File: config.mk
export PLATFORM = ihp-sg13g2
export DESIGN_NAME = hub75_row_driver
export DESIGN_NICKNAME = d
export VERILOG_FILES = /design/src/rtl/hub75_row_driver_pkg.sv /design/src/rtl/hub75_column_shifter.sv /design/src/rtl/hub75_row_driver.sv
export SDC_FILE = /design/constraint.sdc
export NUM_CORES = 1
export LEC_CHECK = 0
export ABC_AREA = 1
export BUFFER_PORTS_ARGS = -buffer_cell sg13g2_buf_2
export CAP_MARGIN = 10
export CORE_UTILIZATION = 55
export DETAILED_ROUTE_END_ITERATION = 6
export GPL_ROUTABILITY_DRIVEN = 0
export PLACE_DENSITY = 0.89
export SLEW_MARGIN = 5
export SYNTH_ARGS = -nofsm -noshare
export SYNTH_HDL_FRONTEND = slang
export SYNTH_HIERARCHICAL = 1
export SYNTH_SLANG_ARGS = --single-unit
File: constraint.sdc
create_clock -name clk_in -period 3.5 [get_ports clk_in]
set_input_delay 0.35 -clock clk_in [delete_from_list [all_inputs] [get_ports clk_in]]
set_output_delay 0.35 -clock clk_in [all_outputs]
set_load 0.01 [all_outputs]
File: src/rtl/hub75_row_driver_pkg.sv
// Shared types for the HUB75 row driver: panel geometry, row bundle,
// FSM state encoding, pin bundle and the column-to-pin mapping helper.
package hub75_row_driver_pkg;

    localparam int GL_NUM_COL_PIXELS = 32;
    localparam int GL_RGB_COL_W      = 3 * GL_NUM_COL_PIXELS;
    localparam int GL_RGB_ROW_W      = 2 * GL_RGB_COL_W;
    localparam int GL_COL_IDX_W      = $clog2(GL_NUM_COL_PIXELS);

    // One half-panel row: one bit per column for each colour plane.
    typedef struct packed {
        logic [GL_NUM_COL_PIXELS-1:0] red;
        logic [GL_NUM_COL_PIXELS-1:0] green;
        logic [GL_NUM_COL_PIXELS-1:0] blue;
    } rgb_col_t;

    typedef struct packed {
        rgb_col_t top;
        rgb_col_t bot;
    } rgb_row_t;

    typedef enum logic [2:0] {
        IDLE      = 3'd0,
        SHIFT     = 3'd1,
        WAIT_DISP = 3'd2,
        BLANK     = 3'd3,
        LATCH     = 3'd4
    } hub75_state_t;

    typedef struct packed {
        logic [5:0] rgb;
        logic       clk;
        logic       lat;
        logic       oe_n;
        logic [3:0] addr;
    } hub75_pins_t;

    // Pin order on the connector is {b1,g1,r1,b0,g0,r0}.
    function automatic logic [5:0] hub75_column_bits(
        input rgb_row_t                row,
        input logic [GL_COL_IDX_W-1:0] col
    );
        return {row.bot.blue[col], row.bot.green[col], row.bot.red[col],
                row.top.blue[col], row.top.green[col], row.top.red[col]};
    endfunction

endpackage

File: src/rtl/hub75_column_shifter.sv
// Serialises one rgb_row_t onto the six colour pins and the shift clock,
// last column first.
// Ports: clk_in/n_reset_in clock and async active-low reset; start_in loads
//  column N-1 from row_in on this edge; row_in must stay valid while busy;
//  busy_out high while shifting; done_out high in the final cycle of the
//  last column; rgb_out/clk_out registered panel colour bits and shift clock.
module hub75_column_shifter
    import hub75_row_driver_pkg::*;
#(
    parameter int unsigned SCLK_HALF_PERIOD = 2
) (
    input  logic       clk_in,
    input  logic       n_reset_in,
    input  logic       start_in,
    input  rgb_row_t   row_in,
    output logic       busy_out,
    output logic       done_out,
    output logic [5:0] rgb_out,
    output logic       clk_out
);

    localparam int DIV_W = (SCLK_HALF_PERIOD > 1) ? $clog2(SCLK_HALF_PERIOD) : 1;
    localparam int COL_W = GL_COL_IDX_W;

    logic             busy_q, busy_d;
    logic             high_q, high_d;
    logic [DIV_W-1:0] div_q, div_d;
    logic [COL_W-1:0] col_q, col_d;
    logic [5:0]       rgb_q, rgb_d;
    logic             sclk_q, sclk_d;
    logic             half_end;

    assign half_end = (div_q == DIV_W'(SCLK_HALF_PERIOD - 1));

    // Combinational so the top can leave SHIFT on the same edge the
    // clock returns low, keeping the shift window exactly N*2*H cycles.
    assign done_out = busy_q & high_q & half_end & (col_q == '0);
    assign busy_out = busy_q;
    assign rgb_out  = rgb_q;
    assign clk_out  = sclk_q;

    always_comb begin
        busy_d = busy_q;
        high_d = high_q;
        div_d  = div_q;
        col_d  = col_q;
        rgb_d  = rgb_q;
        sclk_d = sclk_q;
        if (start_in) begin
            busy_d = 1'b1;
            high_d = 1'b0;
            div_d  = '0;
            col_d  = COL_W'(GL_NUM_COL_PIXELS - 1);
            rgb_d  = hub75_column_bits(row_in, COL_W'(GL_NUM_COL_PIXELS - 1));
            sclk_d = 1'b0;
        end else if (busy_q) begin
            if (half_end) begin
                div_d = '0;
                if (!high_q) begin
                    sclk_d = 1'b1;
                    high_d = 1'b1;
                end else if (col_q == '0) begin
                    sclk_d = 1'b0;
                    high_d = 1'b0;
                    busy_d = 1'b0;
                end else begin
                    col_d  = col_q - COL_W'(1);
                    rgb_d  = hub75_column_bits(row_in, col_q - COL_W'(1));
                    sclk_d = 1'b0;
                    high_d = 1'b0;
                end
            end else begin
                div_d = div_q + DIV_W'(1);
            end
        end
    end

    always_ff @(posedge clk_in or negedge n_reset_in) begin
        if (!n_reset_in) begin
            busy_q <= 1'b0;
            high_q <= 1'b0;
            div_q  <= '0;
            col_q  <= '0;
            rgb_q  <= '0;
            sclk_q <= 1'b0;
        end else begin
            busy_q <= busy_d;
            high_q <= high_d;
            div_q  <= div_d;
            col_q  <= col_d;
            rgb_q  <= rgb_d;
            sclk_q <= sclk_d;
        end
    end

endmodule

File: src/rtl/hub75_row_driver.sv
// HUB75 row driver: accepts one row per valid/ready transfer, shifts it
// while the previous row stays lit, then blanks, latches and re-enables.
// Ports: clk_in/n_reset_in clock and async active-low reset; row_in,
//  row_address_in, row_valid_in, row_ready_out row handshake; row_done_out
//  one-cycle pulse after latch; panel_*_out registered connector pins.
module hub75_row_driver
    import hub75_row_driver_pkg::*;
#(
    parameter int unsigned SCLK_HALF_PERIOD = 2,
    parameter int unsigned BLANK_CYCLES     = 2,
    parameter int unsigned LATCH_CYCLES     = 2,
    parameter int unsigned DISPLAY_CYCLES   = 1000
) (
    input  logic       clk_in,
    input  logic       n_reset_in,
    input  rgb_row_t   row_in,
    input  logic [3:0] row_address_in,
    input  logic       row_valid_in,
    output logic       row_ready_out,
    output logic       row_done_out,
    output logic [5:0] panel_rgb_out,
    output logic       panel_clk_out,
    output logic       panel_lat_out,
    output logic       panel_oe_n_out,
    output logic [3:0] panel_addr_out
);

    localparam int CNT_W  = $clog2(DISPLAY_CYCLES + 1);
    localparam int PH_MAX = (BLANK_CYCLES > LATCH_CYCLES) ? BLANK_CYCLES : LATCH_CYCLES;
    localparam int PH_W   = (PH_MAX > 1) ? $clog2(PH_MAX) : 1;

    hub75_state_t state_q, state_d;
    rgb_row_t     hold_q, hold_d;
    logic [3:0]   addr_hold_q, addr_hold_d;
    logic         ready_q, ready_d;
    logic         done_q, done_d;
    logic         lat_q, lat_d;
    logic         oe_n_q, oe_n_d;
    logic [3:0]   addr_q, addr_d;
    logic [CNT_W-1:0] cnt_q, cnt_d;
    logic [PH_W-1:0]  ph_q, ph_d;

    logic        accept;
    logic        disp_done;
    rgb_row_t    shift_row;
    logic        sh_busy;
    logic        sh_done;
    logic [5:0]  sh_rgb;
    logic        sh_clk;
    hub75_pins_t pins;

    assign accept = row_valid_in & ready_q & ~sh_busy;

    // The counter hits zero on this edge, so the lit time is exactly
    // DISPLAY_CYCLES; a zero counter (after reset) also counts as expired.
    assign disp_done = (cnt_q <= CNT_W'(1));

    // The first column is taken straight from row_in on the accept edge.
    assign shift_row = accept ? row_in : hold_q;

    hub75_column_shifter #(
        .SCLK_HALF_PERIOD(SCLK_HALF_PERIOD)
    ) u_shifter (
        .clk_in    (clk_in),
        .n_reset_in(n_reset_in),
        .start_in  (accept),
        .row_in    (shift_row),
        .busy_out  (sh_busy),
        .done_out  (sh_done),
        .rgb_out   (sh_rgb),
        .clk_out   (sh_clk)
    );

    always_comb begin
        state_d     = state_q;
        hold_d      = hold_q;
        addr_hold_d = addr_hold_q;
        lat_d       = lat_q;
        oe_n_d      = oe_n_q;
        addr_d      = addr_q;
        ph_d        = ph_q;
        done_d      = 1'b0;
        cnt_d       = (cnt_q == '0) ? '0 : cnt_q - CNT_W'(1);
        unique case (state_q)
            IDLE: begin
                if (accept) begin
                    hold_d      = row_in;
                    addr_hold_d = row_address_in;
                    state_d     = SHIFT;
                end
            end
            SHIFT: begin
                if (sh_done) begin
                    if (disp_done) begin
                        state_d = BLANK;
                        oe_n_d  = 1'b1;
                        ph_d    = '0;
                    end else begin
                        state_d = WAIT_DISP;
                    end
                end
            end
            WAIT_DISP: begin
                if (disp_done) begin
                    state_d = BLANK;
                    oe_n_d  = 1'b1;
                    ph_d    = '0;
                end
            end
            BLANK: begin
                if (ph_q == PH_W'(BLANK_CYCLES - 1)) begin
                    state_d = LATCH;
                    lat_d   = 1'b1;
                    addr_d  = addr_hold_q;
                    ph_d    = '0;
                end else begin
                    ph_d = ph_q + PH_W'(1);
                end
            end
            LATCH: begin
                if (ph_q == PH_W'(LATCH_CYCLES - 1)) begin
                    state_d = IDLE;
                    lat_d   = 1'b0;
                    oe_n_d  = 1'b0;
                    done_d  = 1'b1;
                    cnt_d   = CNT_W'(DISPLAY_CYCLES);
                    ph_d    = '0;
                end else begin
                    ph_d = ph_q + PH_W'(1);
                end
            end
            default: state_d = IDLE;
        endcase
        ready_d = (state_d == IDLE);
    end

    always_ff @(posedge clk_in or negedge n_reset_in) begin
        if (!n_reset_in) begin
            state_q     <= IDLE;
            hold_q      <= '0;
            addr_hold_q <= '0;
            ready_q     <= 1'b0;
            done_q      <= 1'b0;
            lat_q       <= 1'b0;
            oe_n_q      <= 1'b1;
            addr_q      <= '0;
            cnt_q       <= '0;
            ph_q        <= '0;
        end else begin
            state_q     <= state_d;
            hold_q      <= hold_d;
            addr_hold_q <= addr_hold_d;
            ready_q     <= ready_d;
            done_q      <= done_d;
            lat_q       <= lat_d;
            oe_n_q      <= oe_n_d;
            addr_q      <= addr_d;
            cnt_q       <= cnt_d;
            ph_q        <= ph_d;
        end
    end

    assign pins = '{rgb: sh_rgb, clk: sh_clk, lat: lat_q,
                    oe_n: oe_n_q, addr: addr_q};

    assign row_ready_out  = ready_q;
    assign row_done_out   = done_q;
    assign panel_rgb_out  = pins.rgb;
    assign panel_clk_out  = pins.clk;
    assign panel_lat_out  = pins.lat;
    assign panel_oe_n_out = pins.oe_n;
    assign panel_addr_out = pins.addr;

endmodule
==> summary.txt, run 1 <==
Routing
  – Metal2 WL: roughly 29000 microns
  – Top sig layer: Metal5
  – Initial DRT Pass Iterations: 4
  – ANT nets after route: 0
  – Iter 0 DRT Violations: just under 1k
  – DR WL/cell: around 26 microns
  – DRC Markers: 0
  – DR WL Metal3: between 20000 and 30000 microns
  – WL final: between 50000 and 60000 microns
  – Via Count: around 14k
  – Metal4 routed WL: 3806 microns
  – Drt via density: approximately 6

Die
  – DIE AREA: approximately 61000 sq um
  – Top Ports: between 200 and 250
  – Vert. Die Dim: ~250 microns
  – Starting density of the core: a little under three fifths
  – Core Footprint: between 40000 and 50000 sq um
  – Die width: 248.0 microns
  – Well tap count: 0
  – FP Rows: 55

Synthesis
  – Commonest cells post-synth: 671 x nand2_1, 403 x o21ai_1, 244 x inv_1
  – Largest area contributor in the netlist: dfrbpq_1
  – Synth area leaders: dfrbpq_1 46%, nand2_1 20%, o21ai_1 15%, inv_1 5.3%, a21oi_1 1.7%
  – Primary FF master, synth: dfrbpq_1
  – Syn. warnings: 4
  – Post-Syn Area: approximately 25000 sq um
  – Mapped Cells: about 1.9k
  – Syn Nets: about 2.1k
  – Most numerous cell in the Yosys netlist: nand2_1
  – Cell variety after synth: 28
  – Synth top area share: between 40% and 50%
  – Seq/Total Area, Yosys: 45.57%
  – Mapped Avg Cell Area: ~13 sq um
  – Register bit total from synthesis: between 200 and 250

Worst setup path
  – CP endpoint kind: flop
  – Arr. time, crit path: around 2.4 ns
  – Critical path fanouts, max: 8
  – Crit start category: flop
  – Reg2Reg Depth: 16
  – Worst path required time: around 3.7 ns
  – CP Class: flop to flop

Placement
  – DP HPWL: 45830 microns
  – Port Buffer Count: about 210
  – Place WS: roughly 1.2 ns

Clock tree
  – TritonCTS clock tree: built
  – Clock Latency Late Sink: 0.30 ns
  – Clock sink total: 232
  – Cts hold-fix bufs: 0
  – Clock Tree Buf Depth: 3
  – Worst-path clk slew: 0.03 ns
  – Clock root buffer master: buf_8
  – Htree depth: 3
  – CTS buffer count: 38
  – Buffer count from post-CTS setup fixing: 0
  – Post_cts resized: 0

GRT
  – Vias in the first global route: around 13k
  – Largest net degree at the start of global routing: 9
  – Initial antenna violation count: 0
  – First-pass GRT wire length: a little under 90000 microns
  – All-Layer GR Usage: approximately 12%
  – Congestion Overflow GR: 0

STA
  – Skew final: approximately 0.0065 ns
  – Minimum clock period: 2.193 ns
  – Relative slew slack: a little over 80%
  – Max-fanout violation count: 0
  – PnR worst setup slack: 1.307 ns
  – Fmax: 456.0 MHz
  – Final setup viols: 0
  – Slew Viols, Final: 0
  – Endpoints failing hold: 0
  – Final worst path period share: roughly 63%
  – Slew @ Worst Pin: around 0.46 ns
  – Final TNS setup: 0 ns
  – RSZ-0062 raised after global routing: no

Worst hold path
  – Hold/Removal Path Class: input pin to flop
  – Hold path cells: 3

Pwr
  – Peak supply drop: around 8.2 mV
  – Pwr per Cell Area: roughly 210 nW/um^2
  – Leakage: about 1100 nW

Run status
  – Status: finished, final reports clean

Layout
  – Area of the multi-input gates: between 10000 and 15000 sq um
  – Share of cells above drive strength 1: between 10% and 20%
  – Area grow syn2layout: 15.18%
  – Antenna cells: 0
  – Fill count: around 2.3k
  – Nets: 2470
  – FF+latch area: 11370 sq um

Flow run
  – MaxCap Viol Count: 0
## layout make-up
class / count / share of cell area (%)
Timing Repair Buffer: 421 / 12.01
Sequential cell: 232 / 39.56
Clock buffer: 41 / 5.791
Multi-Input combinational cell: 1327 / 37.80
Inverter: 251 / 4.838
## flip-flops by register name, indices dropped and copies added (netlist names)
name	flops
u_shifter/col_q	5
row_ready_out	1
state_q	3
u_shifter/rgb_out	6
u_shifter/clk_out	1
addr_hold_q	4
panel_addr_out	4
ph_q	1
panel_oe_n_out	1
u_shifter/busy_out	1
hold_q	192
row_done_out	1
u_shifter/div_q	1
panel_lat_out	1
cnt_q	10
## per-layer routing
layer / global-route usage, % / vias up
Metal3: 18.97 / 548
Metal1: - / 6907
Metal4: 1.038 / 9
Metal2: 30.18 / 6259
Metal5: 0 / -
## logic make-up after synthesis
kind of cell / after synthesis / synth area share [%]
simple gates: 861 / 26.38
xor+xnor: 5 / 0.2910
compound gates: 461 / 16.88
buf+inv: 372 / 10.89
flops: 232 / 45.57
## power by group
group	total, W	switching [W]	internal [W]
logic	0.000179	0.000109	0.0000706
clock network	0.00232	0.000804	0.00151
registers	0.00357	0	0.00357
total	0.00607	0.000913	0.00516
## stage by stage
| stage | cell area, sq um | instances | util (%) | power, W | hold slack (ns) |
|---|---|---|---|---|---|
| 2_1_floorplan | 24940 | 1931 | - | 0.003638 | 0.2672 |
| 3_3_place_gp | 27070 | 2231 | 61.22 | 0.003773 | 0.2769 |
| 3_5_place_dp | 27070 | 2231 | 61.22 | 0.003777 | 0.2811 |
| 4_1_cts | 28730 | 2272 | 64.99 | 0.006069 | 0.1967 |
| 5_1_grt | 28730 | 2272 | 64.99 | 0.006175 | 0.1965 |
| 6_report | 28730 | 2272 | 64.99 | 0.006069 | 0.2284 |
## layout by cell type, fill, tap and decap left out, drive strengths merged
| cell | n |
|---|---|
| a21o | 1 |
| and2 | 2 |
| nand2 | 678 |
| xor2 | 2 |
| nand3b | 9 |
| nor2 | 57 |
| buf | 462 |
| and3 | 1 |
| dfrbpq | 232 |
| xnor2 | 3 |
| nand2b | 28 |
| inv | 251 |
| a22oi | 7 |
| nor3 | 7 |
| a21oi | 50 |
| nor2b | 32 |
| nand3 | 47 |
| o21ai | 403 |
## critical path: stages, from the launching register on
cell and delay, ns:
dfrbpq_1 0.21, nand3b_1 0.42, buf_1 0.25, buf_1 0.17, buf_1 0.15, buf_1 0.14
nand2_1 0.05, o21ai_1 0.08, nand3b_1 0.14, nand2_1 0.07, nand2_1 0.07, nand2_1 0.05
nand2_1 0.05, nand3_1 0.05, nand2_1 0.07, nor2b_1 0.07, nor2_1 0.04
## path summary, 6_finish.rpt
check                                    from  slack (ns)              endpoint
min                         row_address_in[1]        0.23        addr_hold_q[1]
max in group asynchronous          n_reset_in        2.12           hold_q[114]
min in group asynchronous          n_reset_in        0.33           hold_q[149]
max                        u_shifter/busy_out        1.31  u_shifter/rgb_out[4]
max reg2reg                u_shifter/busy_out        1.31  u_shifter/rgb_out[4]
min reg2reg                        hold_q[60]        0.29            hold_q[60]
(Power assumes the default switching activity.)
==> run 2, diff against run 1 <==
clock period = 2.05 ns   (was 3.5 ns; I/O delays follow)
==> run 2 against run 1 <==
Against the previous run: worst setup slack worse by 1.2 ns; non-clock buffer count rose by 18; design area up 0.59%; via count up 2.7%; clock-buffer cell count stayed put; critical path depth rose by 1; maximum frequency is 15% higher; core utilization rose by 0.39 points.
==> summary.txt, run 2 (synthesized netlist as in run 1, its figures left out) <==
Run status
  – Status: finished, final reports clean

Die
  – Core Footprint: 44210 sq um
  – Well tap count: 0
  – FP Rows: 55
  – Top Ports: approximately 210
  – Vert. Die Dim: 248.0 microns
  – Starting density of the core: 56.42%
  – Die width: around 250 microns
  – DIE AREA: 61480 sq um

Worst setup path
  – Critical path fanouts, max: 8
  – Worst path required time: between 2 and 2.5 ns
  – R2R setup slack: around 0.15 ns
  – Reg2Reg Depth: 17
  – Arr. time, crit path: 2.08 ns
  – CP endpoint kind: flop
  – CP Class: flop to flop
  – Crit start category: flop
  – R2R Path End: u_shifter/rgb_out[5]
  – R2R Path Start: u_shifter/busy_out

Worst hold path
  – Hold/Removal Path Class: input pin to flop
  – Hold path start: row_address_in[1]
  – Hold path cells: 3
  – Hold Path Sink: addr_hold_q[1]

Routing
  – DRC Markers: 0
  – Drt via density: around 6.2
  – WL final: just under 60000 microns
  – ANT nets after route: 0
  – DR WL/cell: between 20 and 30 microns
  – Via Count: roughly 14k
  – Iter 0 DRT Violations: ~990
  – Initial DRT Pass Iterations: 5

Layout
  – Nets: 2488
  – Final core occ: approximately 65%
  – Fill count: between 2k and 2.5k
  – Commonest non-fill, non-tap cells in the layout: 671 x nand2_1, 403 x o21ai_1, 244 x inv_1, 232 x dfrbpq_1, 227 x buf_2
  – Share of cells above drive strength 1: a little over an eighth
  – Area grow syn2layout: 15.87%
  – FF+latch area: between 10000 and 15000 sq um
  – Max FFs per register: around 190
  – Final Cell Area: 28900 sq um
  – Largest register by flop count: hold_q
  – Area of the multi-input gates: about 11000 sq um
  – Most common cell after layout, fill and taps aside: nand2_1
  – Antenna cells: 0

STA
  – RSZ-0062 raised after global routing: no
  – Fmax: roughly 530 MHz
  – Final setup viols: 0
  – Slew Viols, Final: 0
  – PnR worst setup slack: between 0.1 and 0.15 ns
  – Relative slew slack: between 80% and 90%
  – Endpoints failing hold: 0
  – Max-fanout violation count: 0
  – Slew @ Worst Pin: between 0.3 and 0.4 ns
  – Final TNS setup: 0 ns
  – Skew final: between 0.007 and 0.008 ns
  – WHS: 0.08171 ns
  – Final worst path period share: 92.86%
  – Minimum clock period: between 1.5 and 2 ns

Placement
  – Port Buffer Count: around 210
  – Place WS: 0.1981 ns
  – DP Area: about 27000 sq um
  – DP HPWL: 46720 microns

Pwr
  – Leakage: between 1000 and 1500 nW
  – Pwr per Cell Area: around 360 nW/um^2
  – Peak supply drop: between 10 and 15 mV

GRT
  – Congestion Overflow GR: 0
  – All-Layer GR Usage: between 10% and 20%
  – Vias in the first global route: about 14k
  – First-pass GRT wire length: 90760 microns
  – Largest net degree at the start of global routing: 9
  – Initial antenna violation count: 0

Clock tree
  – TritonCTS clock tree: built
  – Clock Latency Late Sink: around 0.29 ns
  – Htree depth: 3
  – Cts hold-fix bufs: 0
  – Worst-path clk slew: ~0.030 ns
  – Post_cts resized: 0
  – Clock root buffer master: buf_8
  – Clock Tree Buf Depth: 3
  – CTS buffer count: 38
  – Clock sink total: approximately 230
  – Buffer count from post-CTS setup fixing: 0

Flow run
  – MaxCap Viol Count: 0
run 2: layout make-up:
class / count / area share (%)
Sequential cell: 232 / 39.33
Multi-Input combinational cell: 1327 / 37.58
Timing Repair Buffer: 439 / 12.53
Clock buffer: 41 / 5.757
Inverter: 251 / 4.809
run 2: per-layer routing:
metal | vias up | wire, microns | global-route usage, %
Metal2 | 6554 | 29880 | 31.62
Metal4 | 6 | 3691 | 0.1341
Metal3 | 582 | 25630 | 19.11
Metal5 | - | 29 | 0
Metal1 | 6946 | - | -
run 2: how the worst max path moves through the flow:
stage	cells past startpoint	start	slack [ns]	to
after floorplan	12	u_shifter/busy_out	0.70	u_shifter/rgb_out[1]
after global placement	18	row_valid_in	0.23	u_shifter/rgb_out[5]
after detailed placement	18	row_valid_in	0.20	u_shifter/rgb_out[5]
after CTS	17	u_shifter/busy_out	0.20	u_shifter/rgb_out[5]
after global routing	17	u_shifter/busy_out	0.03	u_shifter/rgb_out[5]
final	17	u_shifter/busy_out	0.15	u_shifter/rgb_out[5]
run 2: critical path: stages, from the launching register on:
cell      delay [ns]
dfrbpq_1        0.21
nand3b_1        0.21
buf_4           0.16
buf_4           0.11
buf_2           0.11
buf_1           0.12
buf_1           0.14
nand2_1         0.05
o21ai_1         0.06
nand2_1         0.05
nor2b_1         0.11
nand2_1         0.07
nand2_1         0.04
nand2_1         0.07
nand3_1         0.06
nand2_1         0.08
nor2b_1         0.09
nor2b_2         0.04
run 2: stage by stage:
| stage | total power (W) | cells |
|---|---|---|
| 2_1_floorplan | 0.006212 | 1931 |
| 3_3_place_gp | 0.006444 | 2249 |
| 3_5_place_dp | 0.006450 | 2249 |
| 4_1_cts | 0.01035 | 2290 |
| 5_1_grt | 0.01053 | 2290 |
| 6_report | 0.01036 | 2290 |
run 2: where the power goes:
group	switching, W	internal [W]	total [W]
registers	0	0.00610	0.00610
logic	0.000186	0.000122	0.000309
clock network	0.00137	0.00259	0.00396
==> run 3, diff against run 2 <==
ABC_AREA = default   (was 1)
BUFFER_PORTS_ARGS = -buffer_cell sg13g2_buf_4   (was -buffer_cell sg13g2_buf_2)
CAP_MARGIN = default   (was 10)
PLACE_DENSITY = 0.9   (was 0.89)
==> run 3 against run 2 <==
Against the previous run: synthesized cell count fell by 43%; synthesized area fell by 4.4%; total power rose by 0.18%; register-to-register slack improved by 0.02 ns; critical path depth fell by 6; highest routed layer unchanged; wire length fell by 12%; first-iteration DRC count fell by 34%.
==> summary.txt, run 3 <==
Synthesis
  – Mapped Avg Cell Area: 21.80 sq um
  – Syn Nets: approximately 1.3k
  – Seq/Total Area, Yosys: between 40% and 50%
  – Mapped Cells: ~1.1k
  – Register bit total from synthesis: approximately 230
  – Largest area contributor in the netlist: dfrbpq_1
  – Commonest cells post-synth: 409 x mux2_1, 232 x dfrbpq_1, 49 x o21ai_1
  – Most numerous cell in the Yosys netlist: mux2_1
  – Cell variety after synth: 36
  – Syn. warnings: 4
  – Synth area leaders: dfrbpq_1 48%, mux2_1 31%, mux4_1 3.0%, buf_8 1.9%, o21ai_1 1.9%
  – Synth top area share: 47.65%
  – Primary FF master, synth: dfrbpq_1
  – Post-Syn Area: 23850 sq um

Worst setup path
  – CP endpoint kind: flop
  – R2R Path Start: u_shifter/busy_out
  – Worst path required time: between 2 and 2.5 ns
  – R2R setup slack: approximately 0.16 ns
  – Reg2Reg Depth: 11
  – CP Launch Point: u_shifter/busy_out
  – Critical path fanouts, max: 8
  – Crit start category: flop
  – Arr. time, crit path: 2.04 ns
  – CP Class: flop to flop
  – R2R Path End: u_shifter/rgb_out[2]

Layout
  – Largest register by flop count: hold_q
  – Share of cells above drive strength 1: about a fifth
  – Antenna cells: 0
  – Commonest non-fill, non-tap cells in the layout: 409 x mux2_1, 232 x dfrbpq_1, 224 x buf_4, 131 x buf_1, 49 x o21ai_1
  – Most common cell after layout, fill and taps aside: mux2_1
  – Area grow syn2layout: 21.02%
  – Max FFs per register: between 150 and 200
  – Nets: roughly 1.6k
  – Final core occ: 68.04%
  – Fill count: roughly 1.8k

Worst hold path
  – Hold path cells: 2
  – Hold path start: row_in[134]
  – Hold/Removal Path Class: input pin to flop
  – Hold Path Sink: hold_q[134]

Die
  – DIE AREA: ~59000 sq um
  – Vert. Die Dim: between 200 and 250 microns
  – Die width: 243.3 microns
  – Core Footprint: around 42000 sq um
  – Top Ports: ~210
  – FP Rows: 54
  – Starting density of the core: roughly 56%
  – Well tap count: 0

Clock tree
  – Clock Tree Buf Depth: 3
  – Cts hold-fix bufs: 0
  – Clock sink total: between 200 and 250
  – Clock Latency Late Sink: approximately 0.30 ns
  – Worst-path clk slew: 0.03 ns
  – CTS buffer count: 38
  – Post_cts resized: 0
  – Clock root buffer master: buf_8
  – Buffer count from post-CTS setup fixing: 0
  – Htree depth: 3
  – TritonCTS clock tree: built

STA
  – Minimum clock period: roughly 1.9 ns
  – Skew final: 0.01013 ns
  – Slew @ Worst Pin: 0.3629 ns
  – Relative slew slack: between 80% and 90%
  – Final TNS setup: 0 ns
  – Endpoints failing hold: 0
  – Max-fanout violation count: 0
  – Final worst path period share: 91.97%
  – Final setup viols: 0
  – RSZ-0062 raised after global routing: no
  – Slew Viols, Final: 0
  – Fmax: approximately 530 MHz

Flow run
  – MaxCap Viol Count: 0

Routing
  – WL final: between 50000 and 60000 microns
  – Metal4 routed WL: roughly 1800 microns
  – Via Count: 9754
  – Drt via density: between 6 and 7
  – DR WL Metal3: around 23000 microns
  – Initial DRT Pass Iterations: 5
  – DR WL/cell: roughly 36 microns
  – Metal2 WL: between 20000 and 30000 microns
  – DRC Markers: 0
  – ANT nets after route: 0
  – Iter 0 DRT Violations: roughly 650

Pwr
  – Pwr Total: about 0.010 W
  – Leakage: roughly 1100 nW
  – Pwr per Cell Area: approximately 360 nW/um^2
  – Peak supply drop: roughly 7.7 mV

GRT
  – Congestion Overflow GR: 0
  – Initial antenna violation count: 0
  – First-pass GRT wire length: around 80000 microns
  – Largest net degree at the start of global routing: 9
  – Vias in the first global route: approximately 10k
  – All-Layer GR Usage: between 10% and 20%

Placement
  – DP HPWL: between 40000 and 50000 microns
  – Port Buffer Count: 213

Run status
  – Status: finished, final reports clean
[run 3: cell types whose count changed in the layout (fill, tap and decap cells not counted), sizes merged, moves of 37 or more]
| cell | previous run | this run |
|---|---|---|
| o21ai | 403 | 49 |
| inv | 251 | 24 |
| mux2 | 0 | 409 |
| nand3 | 47 | 10 |
| nand2 | 678 | 47 |
| buf | 480 | 418 |
[run 3: logic make-up (layout without fill, tap and decap cells)]
logic type / Yosys count / in the layout / synth area share, %
AND/OR/NAND/NOR: 188 / 188 / 7.006
flip-flops: 232 / 232 / 47.65
AO/OA/AOI/OAI: 129 / 129 / 5.686
buffers and inverters: 110 / 442 / 5.089
XOR/XNOR: 7 / 7 / 0.4260
multiplexers: 428 / 428 / 34.15
[run 3: critical path, cell delays in order, from the launching register on]
cell and delay (ns):
dfrbpq_1 0.22, nand3b_1 0.20, buf_8 0.15, buf_8 0.09, buf_2 0.11, buf_4 0.13
mux2_1 0.19, mux4_1 0.25, nand2_1 0.07, a21oi_1 0.07, nor3_1 0.17, a22oi_1 0.10
[run 3: metrics by stage]
| stage | instances | setup WS [ns] | hold slack, ns | cell area, sq um |
|---|---|---|---|---|
| floorplan | 1094 | 0.4995 | 0.2937 | 23850 |
| global placement | 1385 | 0.2446 | 0.3029 | 27200 |
| detailed placement | 1385 | 0.2384 | 0.3095 | 27200 |
| CTS | 1426 | 0.2052 | 0.08535 | 28870 |
| global route | 1426 | 0.05959 | 0.07401 | 28870 |
| finish | 1426 | 0.1646 | 0.1058 | 28870 |
[run 3: per-layer routing]
metal / track usage [%] / vias up / part of all wire [%]
Metal5: 0 / - / 0.044
Metal4: 0.08850 / 2 / 3.4
Metal3: 18.56 / 271 / 45
Metal2: 28.41 / 4625 / 52
Metal1: - / 4856 / -
[run 3: layout make-up]
type | instances | area [sq um] | share of cell area (%)
inverters | 24 | 132.5 | 0.4588
repair buffers | 377 | 4431 | 15.35
clock buffers | 41 | 1664 | 5.764
multi-input cells | 752 | 11270 | 39.06
flip-flops and latches | 232 | 11370 | 39.37
[run 3: worst max path at each step]
stage | endpoint | slack [ns] | cells past startpoint
after detailed placement | u_shifter/rgb_out[2] | 0.24 | 12
after CTS | u_shifter/rgb_out[2] | 0.21 | 11
final | u_shifter/rgb_out[2] | 0.16 | 11
after floorplan | u_shifter/rgb_out[0] | 0.50 | 10
after global placement | u_shifter/rgb_out[2] | 0.24 | 12
after global routing | u_shifter/rgb_out[5] | 0.06 | 12
[run 3: power breakdown]
| part | internal, W | total, W | switching (W) |
|---|---|---|---|
| Sequential | 0.00611 | 0.00611 | 0 |
| Clock | 0.00259 | 0.00394 | 0.00136 |
| Combinational | 0.000188 | 0.000330 | 0.000142 |
| Total | 0.00888 | 0.0104 | 0.00150 |
